Note: the PDK is modified. The flow below ran on ASAP7 with modified .lib files, in which the cells' delays, pin capacitances and power were randomly rescaled. The results are therefore not those of the original ASAP7. The other PDK files (.lef, .gds, wire RC) are unchanged.

`config.mk`:
```
export PLATFORM = asap7
export DESIGN_NAME = instr_fetcher_flat
export DESIGN_NICKNAME = d
export VERILOG_FILES = /design/src/rtl/instr_fetcher_pkg.sv /design/src/rtl/instr_fetcher_if.sv /design/src/rtl/instr_fetcher_line_buf.sv /design/src/rtl/instr_fetcher.sv /design/src/flat_wrapper.sv
export SDC_FILE = /design/constraint.sdc
export NUM_CORES = 1
export LEC_CHECK = 0
export ABC_AREA = 1
export ABC_CLOCK_PERIOD_IN_PS = 290
export BC_NLDM_LIB_FILES = /design/modified/asap7sc7p5t_AO_RVT_FF_nldm_211120.lib /design/modified/asap7sc7p5t_INVBUF_RVT_FF_nldm_220122.lib /design/modified/asap7sc7p5t_OA_RVT_FF_nldm_211120.lib /design/modified/asap7sc7p5t_SIMPLE_RVT_FF_nldm_211120.lib /design/modified/asap7sc7p5t_SEQ_RVT_FF_nldm_220123.lib
export BUFFER_PORTS_ARGS = -buffer_cell BUFx2_ASAP7_75t_R
export CELL_PAD_IN_SITES_DETAIL_PLACEMENT = 1
export CELL_PAD_IN_SITES_GLOBAL_PLACEMENT = 1
export CORE_UTILIZATION = 44
export CORNER = BC
export DETAILED_ROUTE_END_ITERATION = 10
export PLACE_DENSITY = 0.87
export SYNTH_ARGS = -nofsm -noshare
export SYNTH_HDL_FRONTEND = slang
export SYNTH_SLANG_ARGS = --single-unit
```
`constraint.sdc`:
```
# times in ps, capacitances in fF
create_clock -name clk -period 290 [get_ports clk]
set_input_delay 14.5 -clock clk [delete_from_list [all_inputs] [get_ports clk]]
set_output_delay 14.5 -clock clk [all_outputs]
set_load 10 [all_outputs]
```
`src/rtl/instr_fetcher_pkg.sv`:
```
// Shared widths, constants and FSM encoding for the instruction fetcher.
package instr_fetcher_pkg;

  localparam int unsigned LEN_WORD         = 32;
  localparam logic [LEN_WORD-1:0] WORD_ZERO = '0;
  localparam int unsigned FETCH_LINE_WORDS = 4;

  typedef enum logic [1:0] {
    FETCH_IDLE   = 2'd0,
    FETCH_FILL_D = 2'd1,
    FETCH_FILL_P = 2'd2
  } fetch_state_e;

endpackage

```
`src/rtl/instr_fetcher_if.sv`:
```
// Fetch handshake plus BRAM read port seen by the fetcher (slave) and its environment (master).
interface instr_fetcher_if
  import instr_fetcher_pkg::*;
#(
  parameter int unsigned MEM_ADDR_W = 15
);

  logic                  fetch_order;
  logic [LEN_WORD-1:0]   fetch_pc;
  logic                  fetch_done;
  logic [LEN_WORD-1:0]   fetch_instr;
  logic [LEN_WORD-1:0]   fetch_hint;
  logic                  mem_en;
  logic [MEM_ADDR_W-1:0] mem_addr;
  logic [LEN_WORD-1:0]   mem_rdata;

  modport master (
    output fetch_order, fetch_pc, fetch_hint, mem_rdata,
    input  fetch_done, fetch_instr, mem_en, mem_addr
  );

  modport slave (
    input  fetch_order, fetch_pc, fetch_hint, mem_rdata,
    output fetch_done, fetch_instr, mem_en, mem_addr
  );

endinterface

```
`src/rtl/instr_fetcher_line_buf.sv`:
```
// One instruction line entry: valid/tag, word array with a write port, lookup and hint probe.
module instr_fetcher_line_buf
  import instr_fetcher_pkg::*;
#(
  parameter int unsigned LINE_WORDS = FETCH_LINE_WORDS,
  parameter int unsigned TAG_W      = 13
) (
  input  logic                          clk,
  input  logic                          rstn,
  input  logic                          i_init,
  input  logic                          i_clr,
  input  logic                          i_set,
  input  logic [TAG_W-1:0]              i_set_tag,
  input  logic                          i_wr_en,
  input  logic [$clog2(LINE_WORDS)-1:0] i_wr_idx,
  input  logic [LEN_WORD-1:0]           i_wr_data,
  input  logic [TAG_W-1:0]              i_lookup_tag,
  input  logic [$clog2(LINE_WORDS)-1:0] i_rd_off,
  input  logic [TAG_W-1:0]              i_probe_tag,
  output logic                          o_hit_c,
  output logic                          o_probe_hit_c,
  output logic [LEN_WORD-1:0]           o_rd_data_c
);

  logic                r_valid;
  logic [TAG_W-1:0]    r_tag;
  logic [LEN_WORD-1:0] r_data [LINE_WORDS];

  // Completion (set) wins over a same-cycle clear; flush wins over both.
  always_ff @(posedge clk) begin
    if (!rstn || i_init) begin
      r_valid <= 1'b0;
      r_tag   <= '0;
    end else if (i_set) begin
      r_valid <= 1'b1;
      r_tag   <= i_set_tag;
    end else if (i_clr) begin
      r_valid <= 1'b0;
    end
  end

  always_ff @(posedge clk) begin
    if (i_wr_en) r_data[i_wr_idx] <= i_wr_data;
  end

  assign o_hit_c       = r_valid && (r_tag == i_lookup_tag);
  assign o_probe_hit_c = r_valid && (r_tag == i_probe_tag);
  assign o_rd_data_c   = r_data[i_rd_off];

endmodule

```
`src/rtl/instr_fetcher.sv`:
```
// Two-entry line-buffered instruction fetcher: same-cycle hits, demand fills and hint prefetch from a 1-cycle BRAM.
module instr_fetcher
  import instr_fetcher_pkg::*;
#(
  parameter int unsigned LINE_WORDS  = FETCH_LINE_WORDS,
  parameter int unsigned MEM_ADDR_W  = 15,
  parameter bit          PREFETCH_EN = 1'b1
) (
  input logic            clk,
  input logic            rstn,
  input logic            init,
  instr_fetcher_if.slave bus
);

  localparam int unsigned OFF_W = $clog2(LINE_WORDS);
  localparam int unsigned TAG_W = MEM_ADDR_W - OFF_W;
  localparam int unsigned CNT_W = OFF_W + 1;

  fetch_state_e          r_state, w_state_nxt;
  logic [TAG_W-1:0]      r_fill_tag, w_fill_tag_nxt, w_start_tag;
  logic                  r_fill_entry, w_fill_entry_nxt;
  logic [CNT_W-1:0]      r_issue_cnt, w_issue_cnt_nxt;
  logic [OFF_W-1:0]      r_recv_cnt, w_recv_cnt_nxt;
  logic                  r_mem_en, w_mem_en_nxt;
  logic [MEM_ADDR_W-1:0] r_mem_addr, w_mem_addr_nxt;
  logic                  r_rcv_vld, r_lru;
  logic                  w_flush, w_start, w_abort, w_wr, w_last_wr, w_miss, w_done;
  logic [MEM_ADDR_W-1:0] w_wa;
  logic [TAG_W-1:0]      w_pc_tag, w_hint_tag;
  logic [OFF_W-1:0]      w_pc_off;
  logic [1:0]            w_hit, w_probe_hit;
  logic [LEN_WORD-1:0]   w_rd_data [2];
  logic                  w_unused_bits;

  assign w_wa       = bus.fetch_pc[MEM_ADDR_W+1:2];
  assign w_pc_tag   = w_wa[MEM_ADDR_W-1:OFF_W];
  assign w_pc_off   = w_wa[OFF_W-1:0];
  assign w_hint_tag = bus.fetch_hint[MEM_ADDR_W+1:OFF_W+2];

  assign w_unused_bits = ^{bus.fetch_pc[1:0], bus.fetch_pc[LEN_WORD-1:MEM_ADDR_W+2],
                           bus.fetch_hint[OFF_W+1:0], bus.fetch_hint[LEN_WORD-1:MEM_ADDR_W+2]};

  assign w_flush   = !rstn || init;
  assign w_miss    = bus.fetch_order && !(|w_hit);
  assign w_done    = bus.fetch_order && (|w_hit) && !w_flush;
  assign w_wr      = r_rcv_vld && (r_state != FETCH_IDLE) && !w_flush;
  assign w_last_wr = w_wr && (r_recv_cnt == OFF_W'(LINE_WORDS - 1));

  for (genvar e = 0; e < 2; e++) begin : g_line
    instr_fetcher_line_buf #(
      .LINE_WORDS (LINE_WORDS),
      .TAG_W      (TAG_W)
    ) u_line (
      .clk           (clk),
      .rstn          (rstn),
      .i_init        (init),
      .i_clr         (w_start && (r_lru == 1'(e))),
      .i_set         (w_last_wr && (r_fill_entry == 1'(e))),
      .i_set_tag     (r_fill_tag),
      .i_wr_en       (w_wr && (r_fill_entry == 1'(e))),
      .i_wr_idx      (r_recv_cnt),
      .i_wr_data     (bus.mem_rdata),
      .i_lookup_tag  (w_pc_tag),
      .i_rd_off      (w_pc_off),
      .i_probe_tag   (w_hint_tag),
      .o_hit_c       (w_hit[e]),
      .o_probe_hit_c (w_probe_hit[e]),
      .o_rd_data_c   (w_rd_data[e])
    );
  end

  // Next state, fill bookkeeping and the registered BRAM request.
  always_comb begin
    w_state_nxt      = r_state;
    w_fill_tag_nxt   = r_fill_tag;
    w_fill_entry_nxt = r_fill_entry;
    w_issue_cnt_nxt  = r_issue_cnt;
    w_recv_cnt_nxt   = r_recv_cnt;
    w_mem_en_nxt     = 1'b0;
    w_mem_addr_nxt   = r_mem_addr;
    w_start          = 1'b0;
    w_abort          = 1'b0;
    w_start_tag      = w_pc_tag;

    unique case (r_state)
      FETCH_IDLE: begin
        if (w_miss) begin
          w_start     = 1'b1;
          w_state_nxt = FETCH_FILL_D;
        end else if (PREFETCH_EN && !(|w_probe_hit) &&
                     !(bus.fetch_order && (w_hint_tag == w_pc_tag))) begin
          w_start     = 1'b1;
          w_start_tag = w_hint_tag;
          w_state_nxt = FETCH_FILL_P;
        end
      end
      FETCH_FILL_D: begin
        if (w_last_wr) w_state_nxt = FETCH_IDLE;
      end
      FETCH_FILL_P: begin
        if (w_last_wr) begin
          w_state_nxt = FETCH_IDLE;
        end else if (w_miss && (w_pc_tag != r_fill_tag)) begin
          w_abort     = 1'b1;
          w_start     = 1'b1;
          w_state_nxt = FETCH_FILL_D;
        end
      end
      default: w_state_nxt = FETCH_IDLE;
    endcase

    if (r_state != FETCH_IDLE) begin
      if (r_issue_cnt < CNT_W'(LINE_WORDS)) begin
        w_mem_en_nxt    = 1'b1;
        w_mem_addr_nxt  = {r_fill_tag, r_issue_cnt[OFF_W-1:0]};
        w_issue_cnt_nxt = r_issue_cnt + CNT_W'(1);
      end
      if (w_wr) w_recv_cnt_nxt = r_recv_cnt + OFF_W'(1);
      if (w_last_wr) begin
        w_issue_cnt_nxt = '0;
        w_recv_cnt_nxt  = '0;
      end
    end

    // A new fill issues word 0 straight away so mem_en rises the next cycle.
    if (w_start) begin
      w_fill_tag_nxt   = w_start_tag;
      w_fill_entry_nxt = r_lru;
      w_issue_cnt_nxt  = CNT_W'(1);
      w_recv_cnt_nxt   = '0;
      w_mem_en_nxt     = 1'b1;
      w_mem_addr_nxt   = {w_start_tag, OFF_W'(0)};
    end
  end

  always_ff @(posedge clk) begin
    if (w_flush) begin
      r_state      <= FETCH_IDLE;
      r_fill_tag   <= '0;
      r_fill_entry <= 1'b0;
      r_issue_cnt  <= '0;
      r_recv_cnt   <= '0;
      r_mem_en     <= 1'b0;
      r_mem_addr   <= '0;
      r_rcv_vld    <= 1'b0;
      r_lru        <= 1'b0;
    end else begin
      r_state      <= w_state_nxt;
      r_fill_tag   <= w_fill_tag_nxt;
      r_fill_entry <= w_fill_entry_nxt;
      r_issue_cnt  <= w_issue_cnt_nxt;
      r_recv_cnt   <= w_recv_cnt_nxt;
      r_mem_en     <= w_mem_en_nxt;
      r_mem_addr   <= w_mem_addr_nxt;
      // The word still in flight from an aborted prefetch is dropped.
      r_rcv_vld    <= r_mem_en && !w_abort;
      if (w_done) r_lru <= w_hit[0];
    end
  end

  assign bus.fetch_done  = w_done;
  assign bus.fetch_instr = w_done ? (w_hit[0] ? w_rd_data[0] : w_rd_data[1]) : WORD_ZERO;
  assign bus.mem_en      = r_mem_en;
  assign bus.mem_addr    = r_mem_addr;

endmodule

```
`src/flat_wrapper.sv`:
```
// flat-port wrapper written by rule: the top's interface ports become plain ports
module instr_fetcher_flat import instr_fetcher_pkg::*;
#(
  parameter int unsigned LINE_WORDS  = FETCH_LINE_WORDS,
  parameter int unsigned MEM_ADDR_W  = 15,
  parameter bit          PREFETCH_EN = 1'b1
)
  (clk, rstn, init, bus_fetch_order, bus_fetch_pc, bus_fetch_hint, bus_mem_rdata, bus_fetch_done, bus_fetch_instr, bus_mem_en, bus_mem_addr);
  instr_fetcher_if #(.MEM_ADDR_W(MEM_ADDR_W)) bus_i ();
  input logic clk;
  input logic rstn;
  input logic init;
  input wire logic [$bits(bus_i.fetch_order)-1:0] bus_fetch_order;
  input wire logic [$bits(bus_i.fetch_pc)-1:0] bus_fetch_pc;
  input wire logic [$bits(bus_i.fetch_hint)-1:0] bus_fetch_hint;
  input wire logic [$bits(bus_i.mem_rdata)-1:0] bus_mem_rdata;
  output wire logic [$bits(bus_i.fetch_done)-1:0] bus_fetch_done;
  output wire logic [$bits(bus_i.fetch_instr)-1:0] bus_fetch_instr;
  output wire logic [$bits(bus_i.mem_en)-1:0] bus_mem_en;
  output wire logic [$bits(bus_i.mem_addr)-1:0] bus_mem_addr;
  assign bus_i.fetch_order = bus_fetch_order;
  assign bus_i.fetch_pc = bus_fetch_pc;
  assign bus_i.fetch_hint = bus_fetch_hint;
  assign bus_i.mem_rdata = bus_mem_rdata;
  assign bus_fetch_done = bus_i.fetch_done;
  assign bus_fetch_instr = bus_i.fetch_instr;
  assign bus_mem_en = bus_i.mem_en;
  assign bus_mem_addr = bus_i.mem_addr;
  instr_fetcher #(.LINE_WORDS(LINE_WORDS), .MEM_ADDR_W(MEM_ADDR_W), .PREFETCH_EN(PREFETCH_EN)) u_core (.clk(clk), .rstn(rstn), .init(init), .bus(bus_i));
endmodule
```
`asap7_excerpts/config.mk`:
```
# Excerpt of asap7/config.mk
# The design's config.mk overrides what is set with ?=.
export DONT_USE_CELLS          = *x1p*_ASAP7* *xp*_ASAP7*
export DONT_USE_CELLS          += SDF* ICG*
export PLACE_DENSITY ?= 0.60
export MIN_ROUTING_LAYER       ?= M2
export MIN_CLK_ROUTING_LAYER   ?= M4
export MAX_ROUTING_LAYER       ?= M7
```
`asap7_excerpts/tech.lef`:
```
# Excerpt of asap7/lef/asap7_tech_1x_201209.lef
LAYER M1
  TYPE ROUTING ;
  DIRECTION VERTICAL ;
  PITCH 0.036 ;
  WIDTH 0.018 ;
END M1
LAYER M2
  TYPE ROUTING ;
  DIRECTION HORIZONTAL ;
  WIDTH 0.018 ;
  PITCH 0.045 0.036 ;
END M2
LAYER M3
  TYPE ROUTING ;
  DIRECTION VERTICAL ;
  PITCH 0.036 ;
  WIDTH 0.018 ;
END M3
LAYER M4
  TYPE ROUTING ;
  DIRECTION HORIZONTAL ;
  PITCH 0.048 ;
  WIDTH 0.024 ;
END M4
LAYER M5
  TYPE ROUTING ;
  DIRECTION VERTICAL ;
  PITCH 0.048 ;
  WIDTH 0.024 ;
END M5
LAYER M6
  TYPE ROUTING ;
  DIRECTION HORIZONTAL ;
  PITCH 0.064 ;
  WIDTH 0.032 ;
END M6
LAYER M7
  TYPE ROUTING ;
  DIRECTION VERTICAL ;
  PITCH 0.064 ;
  WIDTH 0.032 ;
  TYPE ROUTING ;
  DIRECTION VERTICAL ;
END M7
# Excerpt of asap7/lef/asap7sc7p5t_28_R_1x_220121a.lef
SITE asap7sc7p5t
  CLASS CORE ;
  SIZE 0.054 BY 0.270 ;
END asap7sc7p5t
```
`asap7_excerpts/setRC.tcl`:
```
# Excerpt of asap7/setRC.tcl
# kohm/um and fF/um, for estimates until the routed wires are extracted.
set_layer_rc -layer M2 -resistance 4.62311E-02 -capacitance 1.84542E-01
set_layer_rc -layer M3 -resistance 3.63251E-02 -capacitance 1.53955E-01
set_layer_rc -layer M4 -resistance 2.03083E-02 -capacitance 1.89434E-01
set_layer_rc -layer M5 -resistance 1.93005E-02 -capacitance 1.71593E-01
set_layer_rc -layer M6 -resistance 1.18619E-02 -capacitance 1.76146E-01
set_layer_rc -layer M7 -resistance 1.25311E-02 -capacitance 1.47030E-01
set_wire_rc -signal -resistance 3.23151E-02 -capacitance 1.73323E-01
set_wire_rc -clock -resistance 5.13971E-02 -capacitance 1.44549E-01
```
`asap7_excerpts/modified/cells.lib`:
```
/* modified .lib (not the original values) */
/* An excerpt, not the whole library; the values are the modified ones that the flow read. It holds,
   for a selection of cell families, the type with the most instances after synthesis of the first
   run. It also covers part of the worst setup path after layout of the first run. Delay tables are
   given for some arcs of that path, cut to the rows and columns near its slews and loads. Further
   tables are examples, with their first few index points only. Units and nominal conditions, the
   same in each file, are given once. Everything else is left out. */
/* /design/modified/asap7sc7p5t_AO_RVT_FF_nldm_211120.lib (modified) */
library (asap7sc7p5t_AO_RVT_FF_nldm_211120) {
  delay_model : table_lookup;
  capacitive_load_unit (1,ff);
  leakage_power_unit : "1pW";
  time_unit : "1ps";
  voltage_unit : "1V";
  nom_voltage : 0.77;
  lu_table_template (delay_template_7x7_x1) {
    variable_1 : input_net_transition;
    variable_2 : total_output_net_capacitance;
  }
  power_lut_template (power_template_7x7_x1) {
    variable_1 : input_transition_time;
    variable_2 : total_output_net_capacitance;
  }
  cell (AO21x1_ASAP7_75t_R) {
    area : 0.08748;
    leakage_power () {
      value : 77.9143;
    }
    pin (Y) {
      direction : output;
      function : "(A1 * A2) + (B)";
      max_capacitance : 46.08;
      internal_power () {
        related_pin : "B";
        when : "(!A1 * !A2)";
        rise_power (power_template_7x7_x1) {
          index_1 ("5, 10");
          index_2 ("0.72, 1.44, 2.88");
          values ( \
            "0.120826, 0.12651, 0.13144", \
            "0.115025, 0.119702, 0.124804" \
          );
        }
      }
    }
    pin (A1) {
      direction : input;
      capacitance : 0.595208;
    }
    pin (A2) {
      direction : input;
      capacitance : 0.608806;
    }
    pin (B) {
      direction : input;
      capacitance : 0.609084;
    }
  }
  cell (AOI21x1_ASAP7_75t_R) {
    area : 0.11664;
    pin (Y) {
      direction : output;
      function : "(!A1 * !B) + (!A2 * !B)";
      max_capacitance : 23.04;
      timing () {
        related_pin : "A1";
        timing_sense : negative_unate;
        timing_type : combinational;
        cell_rise (delay_template_7x7_x1) {
          index_1 ("10, 20");
          index_2 ("2.88, 5.76");
          values ( \
            "9.58789, 14.7163", \
            "11.1289, 16.3148" \
          );
        }
      }
    }
    pin (A1) {
      direction : input;
      capacitance : 1.1902;
    }
    pin (A2) {
      direction : input;
      capacitance : 1.04618;
    }
    pin (B) {
      direction : input;
      capacitance : 1.19196;
    }
  }
}
/* /design/modified/asap7sc7p5t_INVBUF_RVT_FF_nldm_220122.lib (modified) */
library (asap7sc7p5t_INVBUF_RVT_FF_nldm_211120) {
  lu_table_template (delay_template_7x7_x1) {
    variable_1 : input_net_transition;
    variable_2 : total_output_net_capacitance;
  }
  cell (BUFx2_ASAP7_75t_R) {
    area : 0.0729;
    leakage_power () {
      value : 47.8382;
    }
    pin (Y) {
      direction : output;
      function : "A";
      max_capacitance : 92.16;
    }
    pin (A) {
      direction : input;
      capacitance : 0.738614;
    }
  }
  cell (BUFx6f_ASAP7_75t_R) {
    area : 0.1458;
    pin (Y) {
      direction : output;
      function : "A";
      max_capacitance : 184.32;
      timing () {
        related_pin : "A";
        timing_sense : positive_unate;
        timing_type : combinational;
        cell_fall (delay_template_7x7_x1) {
          index_1 ("40, 80");
          index_2 ("11.52, 23.04, 46.08");
          values ( \
            "24.9175, 29.7724, 38.8872", \
            "31.3436, 36.3684, 45.5167" \
          );
        }
      }
    }
    pin (A) {
      direction : input;
      capacitance : 1.70644;
    }
  }
  cell (INVx1_ASAP7_75t_R) {
    area : 0.04374;
    leakage_power () {
      value : 14.025;
    }
    pin (Y) {
      direction : output;
      function : "!A";
      max_capacitance : 46.08;
      timing () {
        related_pin : "A";
        timing_sense : negative_unate;
        timing_type : combinational;
        cell_rise (delay_template_7x7_x1) {
          index_1 ("5, 10, 20");
          index_2 ("0.72, 1.44");
          values ( \
            "3.75808, 5.18704", \
            "4.82754, 6.40386", \
            "6.34103, 8.43486" \
          );
        }
      }
    }
    pin (A) {
      direction : input;
      capacitance : 0.629019;
    }
  }
}
/* /design/modified/asap7sc7p5t_OA_RVT_FF_nldm_211120.lib (modified) */
library (asap7sc7p5t_OA_RVT_FF_nldm_211120) {
  lu_table_template (delay_template_7x7_x1) {
    variable_1 : input_net_transition;
    variable_2 : total_output_net_capacitance;
  }
  cell (OA21x2_ASAP7_75t_R) {
    area : 0.10206;
    leakage_power () {
      value : 75.7715;
    }
    pin (Y) {
      direction : output;
      function : "(A1 * B) + (A2 * B)";
      max_capacitance : 92.16;
      timing () {
        related_pin : "A1";
        timing_sense : positive_unate;
        timing_type : combinational;
        cell_rise (delay_template_7x7_x1) {
          index_1 ("5, 10");
          index_2 ("1.44, 2.88, 5.76");
          values ( \
            "14.3599, 16.6833, 20.6631", \
            "15.7017, 18.0256, 22.0023" \
          );
        }
      }
    }
    pin (A1) {
      direction : input;
      capacitance : 0.803864;
    }
    pin (A2) {
      direction : input;
      capacitance : 0.843037;
    }
    pin (B) {
      direction : input;
      capacitance : 0.827217;
    }
  }
}
/* /design/modified/asap7sc7p5t_SIMPLE_RVT_FF_nldm_211120.lib (modified) */
library (asap7sc7p5t_SIMPLE_RVT_FF_nldm_250407) {
  lu_table_template (delay_template_7x7) {
    variable_1 : input_net_transition;
    variable_2 : total_output_net_capacitance;
  }
  power_lut_template (power_template_7x7) {
    variable_1 : input_transition_time;
    variable_2 : total_output_net_capacitance;
  }
  cell (AND3x1_ASAP7_75t_R) {
    area : 0.08748;
    cell_leakage_power : 45.7824;
    leakage_power () {
      value : 45.7824;
    }
    pin (Y) {
      direction : output;
      function : "(A * B * C)";
      max_capacitance : 46.08;
    }
    pin (A) {
      direction : input;
      capacitance : 0.607589;
    }
    pin (B) {
      direction : input;
      capacitance : 0.569576;
    }
    pin (C) {
      direction : input;
      capacitance : 0.600238;
    }
  }
  cell (AND5x1_ASAP7_75t_R) {
    area : 0.11664;
    pin (Y) {
      direction : output;
      function : "(A * B * C * D * E)";
      max_capacitance : 368.64;
      timing () {
        related_pin : "A";
        timing_sense : positive_unate;
        timing_type : combinational;
        cell_rise (delay_template_7x7) {
          index_1 ("5, 10, 20");
          index_2 ("5.76, 11.52");
          values ( \
            "28.63, 40.4204", \
            "29.4823, 41.2643", \
            "31.3475, 43.141" \
          );
        }
      }
    }
    pin (A) {
      direction : input;
      capacitance : 0.526176;
    }
    pin (B) {
      direction : input;
      capacitance : 0.484566;
    }
    pin (C) {
      direction : input;
      capacitance : 0.483252;
    }
    pin (D) {
      direction : input;
      capacitance : 0.482953;
    }
    pin (E) {
      direction : input;
      capacitance : 0.521177;
    }
  }
  cell (NAND2x1_ASAP7_75t_R) {
    area : 0.08748;
    cell_leakage_power : 62.0694;
    leakage_power () {
      value : 62.0694;
    }
    pin (Y) {
      direction : output;
      function : "(!A) + (!B)";
      max_capacitance : 46.08;
      timing () {
        related_pin : "A";
        timing_sense : negative_unate;
        timing_type : combinational;
        cell_fall (delay_template_7x7) {
          index_1 ("5, 10, 20");
          index_2 ("0.72, 1.44, 2.88, 5.76");
          values ( \
            "4.81888, 6.09384, 8.58831, 13.5256", \
            "5.54771, 6.96318, 9.4911, 14.4551", \
            "6.48664, 8.1194, 11.0048, 16.1614" \
          );
        }
      }
    }
    pin (A) {
      direction : input;
      capacitance : 1.38109;
    }
    pin (B) {
      direction : input;
      capacitance : 1.3831;
    }
  }
  cell (NOR2x1_ASAP7_75t_R) {
    area : 0.08748;
    cell_leakage_power : 40.3682;
    leakage_power () {
      value : 40.3682;
    }
    pin (Y) {
      direction : output;
      function : "(!A * !B)";
      max_capacitance : 46.08;
      internal_power () {
        related_pin : "B";
        rise_power (power_template_7x7) {
          index_1 ("5, 10");
          index_2 ("0.72, 1.44, 2.88");
          values ( \
            "0.763438, 0.781081, 0.795271", \
            "0.743822, 0.758453, 0.777735" \
          );
        }
      }
    }
    pin (A) {
      direction : input;
      capacitance : 1.39448;
    }
    pin (B) {
      direction : input;
      capacitance : 1.41336;
    }
  }
  cell (NOR2x2_ASAP7_75t_R) {
    area : 0.1458;
    pin (Y) {
      direction : output;
      function : "(!A * !B)";
      max_capacitance : 92.16;
      timing () {
        related_pin : "A";
        timing_sense : negative_unate;
        timing_type : combinational;
        cell_rise (delay_template_7x7) {
          index_1 ("10, 20, 40");
          index_2 ("2.88, 5.76, 11.52");
          values ( \
            "6.81822, 9.394, 14.4744", \
            "8.13967, 10.9983, 16.1265", \
            "9.92807, 13.3494, 19.1861" \
          );
        }
      }
    }
    pin (A) {
      direction : input;
      capacitance : 2.69864;
    }
    pin (B) {
      direction : input;
      capacitance : 2.85002;
    }
  }
  cell (OR2x2_ASAP7_75t_R) {
    area : 0.08748;
    cell_leakage_power : 81.1672;
    leakage_power () {
      value : 81.1672;
    }
    pin (Y) {
      direction : output;
      function : "(A) + (B)";
      max_capacitance : 92.16;
      timing () {
        related_pin : "A";
        timing_sense : positive_unate;
        timing_type : combinational;
        cell_rise (delay_template_7x7) {
          index_1 ("5, 10, 20");
          index_2 ("1.44, 2.88");
          values ( \
            "10.7128, 12.4793", \
            "11.8833, 13.6452", \
            "14.0894, 15.8513" \
          );
        }
      }
    }
    pin (A) {
      direction : input;
      capacitance : 0.62579;
    }
    pin (B) {
      direction : input;
      capacitance : 0.623526;
    }
  }
  cell (XOR2x2_ASAP7_75t_R) {
    area : 0.16038;
    cell_leakage_power : 82.0144;
    leakage_power () {
      value : 82.0144;
    }
    pin (Y) {
      direction : output;
      function : "(A * !B) + (!A * B)";
      max_capacitance : 92.16;
      timing () {
        related_pin : "A";
        timing_sense : non_unate;
        timing_type : combinational;
        cell_rise (delay_template_7x7) {
          index_1 ("10, 20");
          index_2 ("1.44, 2.88, 5.76");
          values ( \
            "19.7198, 21.7983, 25.3302", \
            "21.7682, 23.8484, 27.3825" \
          );
        }
      }
    }
    pin (A) {
      direction : input;
      capacitance : 1.06553;
    }
    pin (B) {
      direction : input;
      capacitance : 1.15746;
    }
  }
}
/* /design/modified/asap7sc7p5t_SEQ_RVT_FF_nldm_220123.lib (modified) */
library (asap7sc7p5t_SEQ_RVT_FF_nldm_220123) {
  lu_table_template (delay_template_7x7) {
    variable_1 : input_net_transition;
    variable_2 : total_output_net_capacitance;
  }
  power_lut_template (passive_power_template_7x1) {
    variable_1 : input_transition_time;
  }
  cell (DFFHQNx1_ASAP7_75t_R) {
    area : 0.2916;
    leakage_power () {
      value : 117.544;
    }
    pin (QN) {
      direction : output;
      function : "IQN";
      max_capacitance : 46.08;
    }
    pin (CLK) {
      direction : input;
      capacitance : 0.631632;
      internal_power () {
        when : "(!D * !QN)";
        fall_power (passive_power_template_7x1) {
          index_1 ("5, 10, 20");
          values ( \
            "0.737237, 0.731286, 0.72599" \
          );
        }
      }
    }
    pin (D) {
      direction : input;
      capacitance : 0.751833;
    }
    ff (IQN,IQNN) {
      clocked_on : "CLK";
      next_state : "!D";
    }
  }
  cell (DFFHQNx2_ASAP7_75t_R) {
    area : 0.30618;
    pin (QN) {
      direction : output;
      function : "IQN";
      max_capacitance : 92.16;
      timing () {
        related_pin : "CLK";
        timing_sense : non_unate;
        timing_type : rising_edge;
        cell_fall (delay_template_7x7) {
          index_1 ("10, 20");
          index_2 ("1.44, 2.88");
          values ( \
            "38.552, 42.3497", \
            "41.0948, 44.8918" \
          );
        }
      }
    }
    pin (CLK) {
      direction : input;
      capacitance : 0.63157;
    }
    pin (D) {
      direction : input;
      capacitance : 0.752079;
    }
    ff (IQN,IQNN) {
      clocked_on : "CLK";
      next_state : "!D";
    }
  }
}
```
(results with the modified .lib)
======== Use of the excerpt's cells after synthesis of the first run ========
cells by type
  cell              count  area (um^2)
  NOR2x1            488    42.690
  AO21x1            334    29.218
  DFFHQNx1          323    94.187
  INVx1             294    12.860
  NAND2x1           162    14.172
  OA21x2            126    12.860
  BUFx2             125    9.112
  AOI21x1           90     10.498
  XOR2x2            45     7.217
  AND3x1            43     3.762
  BUFx6f            12     1.750
  AND5x1            5      0.583
  OR2x2             5      0.437
  other types (18)  245    32.338
  total             2297   271.684

======== Worst setup path after layout of the first run, arc by arc ========
Loads are pin plus wire capacitance. Wire resistance can move a delay away from a plain table lookup.
start of the path
  path kind ............................... reg-to-output
  clock arrival at the launching flip-flop .. 71.6 ps
arcs
  cell      arc        transitions   wire delay to the input (ps)  input transition (ps)  fanout  load (fF)  arc delay (ps)
  DFFHQNx2  CLK to QN  rise to fall  0.0                           17.4                   2       2.25       42.5
  XOR2x2    A to Y     fall to rise  0.2                           17.5                   3       3.33       23.8
  AND3x1    A to Y     rise to rise  0.1                           12.0                   1       0.75       13.3
  AND3x1    B to Y     rise to rise  0.1                           6.8                    1       0.71       12.6
  AND5x1    A to Y     rise to rise  0.1                           6.6                    1       1.54       20.2
  NAND2x1   A to Y     rise to fall  0.1                           12.3                   2       2.65       9.2
  AOI21x1   A1 to Y    fall to rise  0.5                           13.7                   1       2.89       10.1
  NAND2x2   B to Y     rise to fall  0.2                           18.8                   5       13.70      16.4
  BUFx6f    A to Y     fall to fall  6.1                           43.1                   6       18.58      27.4
  NOR2x2    A to Y     fall to rise  2.0                           22.3                   1       3.28       8.4
  BUFx6f    A to Y     rise to rise  1.2                           11.3                   1       10.65      15.4
at the end point
  arrival ................................. 284.1 ps
  required time ........................... 275.5 ps
  slack ................................... -8.6 ps

(results with the modified .lib)
==> results.py, run 1 <==
metrics = {
    "status": {
        "status": "complete, but fails checks",
        "violations": "setup timing",
    },
    "sta": {
        "fin_tns_setup_ps": -162,
        "hold_viol_final": 0,
        "worst_pin_slew_ps": 190,
        "setup_slack_ps": -8.56,
        "setup_viol_count_final": 32,
        "rsz0062_at_grt": "yes",
        "whs_ps": 5.48,
        "final.min_clock_period_ps": 299,
        "drv_slew": 0,
        "max_slew_margin_pct": 40.7,
        "min_period_over_period_pct": 103,
        "skew_ps": 9.27,
        "fmax_mhz": 3350,
    },
    "floorplan": {
        "io_pins": 149,
        "fp.dieH_um": 26.8,
        "core-area_um2": 609,
        "start_util_pct": 44.6,
        "rows": 91,
        "die_w_um": 26.8,
        "die_area_um2": 721,
    },
    "yosys": {
        "synth.distinct_cells": 31,
        "ys_seq_area_share_pct": 34.7,
        "synth_area_um2": 272,
        "synth_ff_type": "DFFHQNx1",
        "avgSynthCellArea_um2": 0.118,
        "yosys_warnings": 1,
        "ys_ff_latch": 323,
        "synth-async-reset-ratio_pct": 0,
        "syn_inst": 2297,
        "synth_nets": 2397,
    },
    "routing": {
        "via_per_inst": 7.36,
        "vias": 20200,
        "drt_first_pass_iters": 4,
        "drtIter0Drc": 389,
        "antenna_left": 0,
        "drc": 0,
        "routedWlPerCell_um": 2.52,
        "wirelength_um": 6900,
    },
    "clock_network": {
        "clock_latency_ps": 74,
        "clockBufferDepth": 3,
        "htree_levels": 1,
        "cts_tree": "done",
        "cts_buffers": 17,
        "clk_pin_slew_ps": 19,
        "clock-sinks": 323,
        "clockRootBuffer": "BUFx8",
    },
    "grt": {
        "grtUsageTotal_pct": 11.2,
        "grt_max_degree": 65,
        "grt_pass1_vias": 19911,
        "grt_pass1_wl_um": 10600,
        "grt_overflow": 0,
    },
    "finish": {
        "regArea_um2": 94.3,
        "n_fill_cell": 4170,
        "syn_to_final_growth_pct": 12.9,
        "antenna_cells": 0,
        "multiInputGateArea_um2": 152,
        "fin_area_um2": 307,
        "nets": 2650,
        "drive_above_1_share_pct": 29.9,
        "fin_util_pct": 50.4,
    },
    "worst_setup_path": {
        "r2r_cells": 13,
        "reg2reg_to": "u_core.r_fill_tag[5]$_SDFFE_PP0P_",
        "critPathKind": "reg -> out",
        "regToRegSetupSlack_ps": 30,
        "crit_fanout": 6,
        "start_kind": "register",
        "end_kind": "output port",
        "crit_arrival_ps": 284,
        "cp.required_ps": 276,
        "r2r-start": "u_core.g_line[1].u_line.r_tag[12]$_SDFFE_PP0P_",
    },
    "hold_path": {
        "hold_end": "u_core.r_fill_tag[1]$_SDFFE_PP0P_",
        "min_path_cells": 8,
        "hold_class": "in -> reg",
        "worstHoldStart": "bus_fetch_pc[5]",
    },
    "place": {
        "dp_hpwl_um": 4360,
        "portBuffers": 112,
        "dpl_cell_area_um2": 279,
        "gp_congestion": 0.620,
    },
    "pwr": {
        "power_density_nw_per_um2": 14100,
        "power.leakage_nw": 147,
        "peakVddDrop_mv": 9.06,
        "total_power_mw": 4.31,
    },
    "run": {
        "maxCapViolCount": 0,
    },
}
[critical path, stage by stage (launching register included)]
cell	delay (ps)
DFFHQNx2	43
XOR2x2	24
AND3x1	13
AND3x1	13
AND5x1	20
NAND2x1	9
AOI21x1	10
NAND2x2	16
BUFx6f	27
NOR2x2	8
BUFx6f	15
[synth_stat cells, types with 43 or more instances]
master    count  share of area [%]
XOR2x2       45                2.7
AO21x1      334                 11
AND3x1       43                1.4
INVx1       294                4.7
BUFx2       125                3.4
NOR2x1      488                 16
DFFHQNx1    323                 35
OA22x2       64                3.4
AOI21x1      90                3.9
OA21x2      126                4.7
NAND2x1     162                5.2
[placed cells by master, fill, tap and decap left out, types with 6 or more instances in the layout]
| master | instances |
|---|---|
| AO21x1 | 334 |
| NAND2x1 | 161 |
| NOR2x1 | 476 |
| NAND3x1 | 7 |
| DFFHQNx1 | 316 |
| BUFx3 | 50 |
| AOI21x1 | 90 |
| DFFHQNx2 | 7 |
| INVx2 | 6 |
| BUFx2 | 289 |
| AND3x2 | 8 |
| INVx1 | 292 |
| OA22x2 | 64 |
| NOR2x2 | 12 |
| AND2x2 | 32 |
| AOI211x1 | 21 |
| XNOR2x2 | 22 |
| AOI22x1 | 33 |
| OA21x2 | 126 |
| AND4x1 | 12 |
| XOR2x2 | 45 |
| OA211x2 | 6 |
| BUFx6f | 55 |
| BUFx16f | 15 |
| AND3x1 | 35 |
[through the flow]
stage / setup slack, ps / std cells
after floorplan: 64.1 / 2297
after detailed placement: 40.9 / 2484
after CTS: -8.42 / 2741
after global placement: 42.7 / 2484
after global routing: -19.4 / 2743
final: -8.56 / 2743
[registers in the layout (all words and copies together), names as in the netlist]
name,count
u_core.g_line.u_line.r_data,256
u_core.g_line.u_line.r_tag,26
u_core.bus.mem_addr,15
u_core.r_fill_tag,13
u_core.r_issue_cnt,3
u_core.g_line.u_line.r_valid,2
u_core.r_recv_cnt,2
u_core.r_state,2
u_core.bus.mem_en,1
u_core.r_fill_entry,1
u_core.r_lru,1
u_core.r_rcv_vld,1
[layout make-up]
cell class	count	area share, %
Tap cell	182	1.73
Clock inverter	12	0.741
Sequential cell	323	30.7
Multi-Input combinational cell	1514	49.6
Timing Repair Buffer	399	11.2
Clock buffer	18	1.74
Inverter	295	4.23
[report_power, final]
part / internal (mW) / leakage, nW / switching [mW]
logic: 0.391 / 110 / 0.354
clock network: 1.04 / 3.48 / 0.757
registers: 1.74 / 33.7 / 0.0298
total: 3.17 / 147 / 1.14
[worst max path at each step]
stage / start / to / slack (ps) / cells after the start
6_report: u_core.g_line[0].u_line.r_tag[9]$_SDFFE_PP0P_ / bus_fetch_instr[17] / -9 / 10
5_1_grt: u_core.g_line[0].u_line.r_tag[11]$_SDFFE_PP0P_ / bus_fetch_instr[17] / -19 / 11
4_1_cts: u_core.g_line[0].u_line.r_tag[11]$_SDFFE_PP0P_ / bus_fetch_instr[30] / -8 / 11
3_5_place_dp: u_core.g_line[0].u_line.r_tag[7]$_SDFFE_PP0P_ / bus_fetch_instr[7] / 41 / 10
3_3_place_gp: u_core.g_line[0].u_line.r_tag[7]$_SDFFE_PP0P_ / bus_fetch_instr[7] / 43 / 10
2_1_floorplan: u_core.g_line[0].u_line.r_tag[9]$_SDFFE_PP0P_ / bus_fetch_instr[10] / 64 / 9
[what timing repair did]
item,4_1_cts,5_1_grt
hold buffers,211,0
gates cloned,4,1
pin swaps,2,14
hold endpoints to repair,298,0
setup buffers,12,1
endpoints found under the setup margin,33,33
resized for setup,106,25
[per-layer routing]
layer	wire (µm)	part of all wire (%)	GRT usage, %
M6	0	0	0
M5	135	2.0	1.55
M4	601	8.7	1.74
M2	2500	36	24.8
M3	3660	53	25.7
M7	0	0	0
[kinds of logic after synthesis]
group	share of synthesized area (%)
AOI/OAI and AO/OA	26.5
xor gates and xnor gates	3.96
buffers and inverters	9.68
DFF	34.7
and+or+nand+nor	25.2
Note: power is estimated with default switching activity, not from simulation.
==> run 2: changes to the inputs <==
--- a/config.mk
+++ b/config.mk
@@ -12,8 +12,10 @@
 export CELL_PAD_IN_SITES_DETAIL_PLACEMENT = 1
 export CELL_PAD_IN_SITES_GLOBAL_PLACEMENT = 1
+export CORE_MARGIN = 1
 export CORE_UTILIZATION = 44
 export CORNER = BC
 export DETAILED_ROUTE_END_ITERATION = 10
 export PLACE_DENSITY = 0.87
+export SETUP_SLACK_MARGIN = 40.0
 export SYNTH_ARGS = -nofsm -noshare
 export SYNTH_HDL_FRONTEND = slang
==> constraint.sdc (replaced) <==
# times in ps, capacitances in fF
create_clock -name clk -period 290 [get_ports clk]
set_input_delay 14.5 -clock clk [delete_from_list [all_inputs] [get_ports clk]]
set_output_delay 14.5 -clock clk [all_outputs]
set_load 5 [all_outputs]
(results with the modified .lib)
==> run 2 against run 1 <==
Effect of this change:
- routed wire length decreased by 1.6%
- largest cell class unchanged
- combinational power decreased by 2%
- critical path depth increased by 1
- the run still ends with setup timing unresolved
- critical path type unchanged
- critical endpoint is now bus_fetch_instr[11]
- clock power decreased by 7%
- final area decreased by 0.81%
==> results.py, run 2 (synthesis results as in run 1) <==
metrics = {
    "clock_network": {
        "clock_latency_ps": 73,
        "clockBufferDepth": 3,
        "clockRootBuffer": "BUFx8",
        "clock-sinks": 323,
        "htree_levels": 1,
        "cts_buffers": 17,
        "clk_pin_slew_ps": 20,
        "cts_tree": "done",
    },
    "floorplan": {
        "rows": 91,
        "die_w_um": 26.8,
        "fp.dieH_um": 26.8,
        "core-area_um2": 609,
        "die_area_um2": 721,
        "io_pins": 149,
        "start_util_pct": 44.6,
    },
    "worst_setup_path": {
        "critPathTopFamily": "simple AND/OR/NAND/NOR gates",
        "critPathKind": "reg -> out",
        "crit_slowest_cell": "DFFHQNx2",
        "reg2reg_to": "u_core.bus.mem_addr[6]$_SDFFE_PP0P_",
        "crit_arrival_ps": 281,
        "crit_fanout": 6,
        "path_buf_inv": 3,
        "regToRegSetupSlack_ps": 49,
        "critPathLaunch": "u_core.g_line[0].u_line.r_tag[1]$_SDFFE_PP0P_",
        "end_kind": "output port",
        "critical_path_depth": 11,
        "max_stage_delay_ps": 48,
        "start_kind": "register",
        "r2r_cells": 11,
        "critical_path.endpoint": "bus_fetch_instr[11]",
        "path_cells": "NOR2x1 -> INVx1 -> AND3x1 -> AND3x1 -> AND5x1 -> NAND2x1 -> AOI21x1 -> NAND2x2 -> BUFx10 -> NOR2x1 -> BUFx2",
        "r2r-start": "u_core.g_line[1].u_line.r_tag[9]$_SDFFE_PP0P_",
        "cp.required_ps": 276,
    },
    "place": {
        "dp_hpwl_um": 4400,
        "dp_slack_ps": 32.4,
        "dpl_cell_area_um2": 278,
        "gp_congestion": 0.628,
        "portBuffers": 112,
        "placedCellCount": 2482,
    },
    "sta": {
        "setup_slack_ps": -5.31,
        "final.min_clock_period_ps": 295,
        "hold_viol_final": 0,
        "setup_viol_count_final": 25,
        "skew_ps": 9.79,
        "min_period_over_period_pct": 102,
        "fmax_mhz": 3390,
        "max_slew_margin_pct": 58.9,
        "worst_pin_slew_ps": 132,
        "rsz0062_at_grt": "yes",
        "drv_slew": 0,
    },
    "routing": {
        "via_per_inst": 7.36,
        "m2_length_um": 2420,
        "wl_m4_um": 615,
        "vias": 20178,
        "drc": 0,
        "wirelength_um": 6790,
        "m3_length_um": 3610,
        "routedWlPerCell_um": 2.48,
        "antenna_left": 0,
        "drt_first_pass_iters": 4,
        "drtIter0Drc": 406,
    },
    "finish": {
        "fin_util_pct": 50.0,
        "regMostFlops": "u_core.g_line.u_line.r_data",
        "syn_to_final_growth_pct": 12.0,
        "nets": 2648,
        "largest_reg_flops": 256,
        "fin_area_um2": 304,
        "layout_commonest_cell": "NOR2x1",
        "antenna_cells": 0,
        "drive_above_1_share_pct": 29.7,
        "final_cells": 2740,
        "final_cell_mix": "NOR2x1, AO21x1, DFFHQNx1, BUFx2, INVx1",
    },
    "pwr": {
        "power_density_nw_per_um2": 13700,
        "peakVddDrop_mv": 7.10,
        "power.leakage_nw": 145,
        "total_power_mw": 4.18,
    },
    "status": {
        "violations": "setup timing",
        "status": "complete, but fails checks",
    },
    "grt": {
        "grt_max_degree": 48,
        "grt_pass1_wl_um": 10400,
        "grtUsageTotal_pct": 11.0,
        "grt_overflow": 0,
        "grt_pass1_vias": 19934,
    },
    "run": {
        "maxCapViolCount": 0,
    },
    "hold_path": {
        "hold_class": "in -> reg",
    },
}
run 2: cell types whose count changed in the layout (fill, tap and decap cells not counted), moves of 6 or more:
| cell | before | now |
|---|---|---|
| BUFx2 | 289 | 295 |
| BUFx6f | 55 | 37 |
| DFFHQNx1 | 316 | 310 |
| BUFx3 | 50 | 60 |
| DFFHQNx2 | 7 | 13 |
run 2: metal layers:
layer	vias to the layer above	global-route usage, %	share of wire, %
M1	7851	-	-
M2	11175	23.8	36
M3	1032	25.1	53
M4	120	2.09	9.1
M5	0	1.74	2.2
M6	0	0	0
M7	-	0	0
run 2: timing repair:
action                     in CTS  in global routing
hold endpoints to repair      296                  0
hold buffers                  207                  0
resized for setup              64                 19
setup buffers                  12                  6
pin swaps                       8                  4
gates cloned                    4                  0
setup endpoints to repair      33                 59
run 2: worst min-delay path by stage:
stage	end	startpoint	slack, ps	cells past startpoint
after floorplan	u_core.g_line[1].u_line.r_data[3][0]$_DFFE_PP_	bus_mem_rdata[0]	15	1
after global placement	u_core.g_line[0].u_line.r_data[3][15]$_DFFE_PP_	bus_mem_rdata[15]	34	2
after detailed placement	u_core.g_line[0].u_line.r_data[1][0]$_DFFE_PP_	bus_mem_rdata[0]	34	2
after CTS	u_core.r_fill_tag[6]$_SDFFE_PP0P_	bus_fetch_pc[10]	0.3	8
after global routing	u_core.g_line[0].u_line.r_data[3][12]$_DFFE_PP_	bus_mem_rdata[12]	3	6
final	u_core.g_line[0].u_line.r_data[0][12]$_DFFE_PP_	bus_mem_rdata[12]	4	6
run 2: final cells by class:
type	count	area, µm²
Fill cell	4148	305
Clock buffer	17	5.02
Timing Repair Buffer	397	33.1
Multi-Input combinational cell	1514	152
Clock inverter	12	1.63
Tap cell	182	5.31
Inverter	295	13.0
Sequential cell	323	94.4
run 2: where the power goes:
group	total [mW]	internal, mW	switching [mW]
Sequential	1.77	1.74	0.0304
Clock	1.68	0.960	0.716
Combinational	0.732	0.387	0.346
run 2: per-stage QoR:
stage | hold slack [ps] | setup TNS [ps]
after global routing | 2.90 | -331
final | 4.16 | -54.3
after CTS | 0.312 | -80.3
after global placement | 34.2 | 0
after floorplan | 15.0 | 0
after detailed placement | 34.4 | 0
run 2: worst reg2reg max path, delay by kind of cell, from the launching register on:
family | cells | stage delay [ps]
AOI/OAI and AO/OA | 3 | 36
xor gates and xnor gates | 1 | 24
buffers and inverters | 1 | 31
DFF | 1 | 52
and+or+nand+nor | 6 | 86
==> run 3: changes to the inputs <==
- BUFFER_PORTS_ARGS: -buffer_cell BUFx2_ASAP7_75t_R -> default
- DONT_BUFFER_PORTS: default -> 1
- PLACE_DENSITY: 0.87 -> 0.84
(results with the modified .lib)
==> run 3 against run 2 <==
Effect of this change:
- the flow still finishes with violations (setup timing)
- critical path depth fell by 2
- power is 3.1% higher
- sequential power about the same
- utilization grew 0.43 points
- setup slack better by 4.6 ps
- via count up 2.8%
- count of clock-buffer cells in the layout grew 2
- maximum frequency is 1.6% higher
==> results.py, run 3 (synthesis results as in run 1) <==
metrics = {
    "pwr": {
        "power.leakage_nw": 146,
        "power_density_nw_per_um2": 14000,
        "total_power_mw": 4.31,
        "peakVddDrop_mv": 7.62,
    },
    "clock_network": {
        "clockBufferDepth": 3,
        "cts_buffers": 17,
        "htree_levels": 1,
        "clockRootBuffer": "BUFx8",
        "clock_latency_ps": 71,
        "clock-sinks": 323,
        "clk_pin_slew_ps": 23,
        "cts_tree": "done",
    },
    "grt": {
        "top_usage_layer": "M3",
        "grtUsageTotal_pct": 11.7,
        "grt_max_degree": 257,
        "grt_use_m4_pct": 3.02,
        "grt_use_m2_pct": 24.6,
        "m3_usage_pct": 26.1,
        "grt_pass1_wl_um": 10900,
        "grt_overflow": 0,
        "grt_pass1_vias": 19952,
    },
    "place": {
        "portBuffers": 0,
        "gp_congestion": 0.609,
        "dpl_cell_area_um2": 269,
        "dp_hpwl_um": 4190,
        "dp_slack_ps": 45.2,
    },
    "routing": {
        "drtIter0Drc": 416,
        "via_per_inst": 7.49,
        "routedWlPerCell_um": 2.65,
        "vias": 20751,
        "drc": 0,
        "wirelength_um": 7340,
        "antenna_left": 0,
        "drt_first_pass_iters": 4,
    },
    "sta": {
        "whs_ps": 4.60,
        "worst_pin_slew_ps": 240,
        "setup_slack_ps": -0.752,
        "final.min_clock_period_ps": 291,
        "setup_viol_count_final": 3,
        "hold_viol_final": 0,
        "skew_ps": 7.52,
        "max_slew_margin_pct": 25.1,
        "min_period_over_period_pct": 100,
        "fmax_mhz": 3440,
        "rsz0062_at_grt": "yes",
        "drv_slew": 0,
    },
    "status": {
        "status": "complete, but fails checks",
        "violations": "setup timing",
    },
    "run": {
        "maxCapViolCount": 0,
    },
    "finish": {
        "final_cell_mix": "NOR2x1, BUFx2, AO21x1, DFFHQNx1, INVx1",
        "fin_area_um2": 307,
        "regMostFlops": "u_core.g_line.u_line.r_data",
        "n_fill_cell": 4127,
        "largest_reg_flops": 256,
        "drive_above_1_share_pct": 31.1,
        "antenna_cells": 0,
        "layout_commonest_cell": "NOR2x1",
        "nets": 2680,
        "fin_util_pct": 50.4,
        "syn_to_final_growth_pct": 13.0,
    },
    "worst_setup_path": {
        "crit_arrival_ps": 276,
        "crit_fanout": 10,
        "end_kind": "output port",
        "cp.required_ps": 276,
        "start_kind": "register",
        "critPathKind": "reg -> out",
    },
    "floorplan": {
        "core-area_um2": 609,
        "fp.dieH_um": 26.8,
        "io_pins": 149,
        "rows": 91,
        "die_area_um2": 721,
        "die_w_um": 26.8,
        "start_util_pct": 44.6,
    },
    "hold_path": {
        "hold_class": "in -> reg",
    },
}
## run 3: worst paths after layout
check | cells after the start | endpoint | slack (ps) | start
min reg2reg | 1 | u_core.bus.mem_addr[1]$_SDFFE_PP0P_ | 37 | u_core.r_issue_cnt[1]$_SDFFE_PP0P_
max | 9 | bus_fetch_instr[4] | -0.8 | u_core.g_line[0].u_line.r_tag[9]$_SDFFE_PP0P_
max reg2reg | 16 | u_core.r_fill_tag[10]$_SDFFE_PP0P_ | 42 | u_core.g_line[1].u_line.r_tag[7]$_SDFFE_PP0P_
min | 6 | u_core.g_line[0].u_line.r_data[1][27]$_DFFE_PP_ | 5 | bus_mem_rdata[27]
## run 3: stage by stage
step | TNS (ps) | instances
3_3_place_gp | 0 | 2361
6_report | -2.07 | 2772
4_1_cts | 0 | 2751
3_5_place_dp | 0 | 2361
2_1_floorplan | 0 | 2297
5_1_grt | -77.2 | 2772
## run 3: worst max-delay path, cell delays in order, from the launching register on
cell and delay [ps]:
DFFHQNx1 43, XOR2x2 25, AND3x1 14, AND3x1 13, AND5x1 21, NAND2x1 8
AOI21x1 10, NAND2x2 14, BUFx6f 23, NOR2x1 20
## run 3: area by class of cell
cell class                 instances  area [µm²]  area share [%]
timing repair buffer             429        35.2            11.5
inverter                         295        12.9            4.21
clock buffer                      19        5.66            1.84
sequential                       323        94.4            30.8
clock inverter                    10       0.787           0.257
tap                              182        5.31            1.73
multi-input combinational       1514         153            49.7
## run 3: where the power goes
group | switching [mW] | internal [mW] | leakage, nW
Combinational | 0.340 | 0.429 | 109
Clock | 0.715 | 1.05 | 3.36
Sequential | 0.0310 | 1.74 | 33.9
Total | 1.09 | 3.22 | 146
## run 3: what timing repair did
action	in CTS	in global routing
gates resized for setup	35	22
hold endpoints to repair	314	0
endpoints found under the setup margin	33	61
pin swaps	12	10
hold buffers	346	0
setup buffers	14	17
gates cloned	1	2
## run 3: metal layers
metal / share of wire (%) / wire, µm / up-vias
M5: 3.2 / 237 / 2
M7: 0 / 0 / -
M3: 52 / 3810 / 1177
M6: 0 / 0 / 0
M1: - / - / 7915
M4: 10 / 752 / 199
M2: 35 / 2530 / 11458
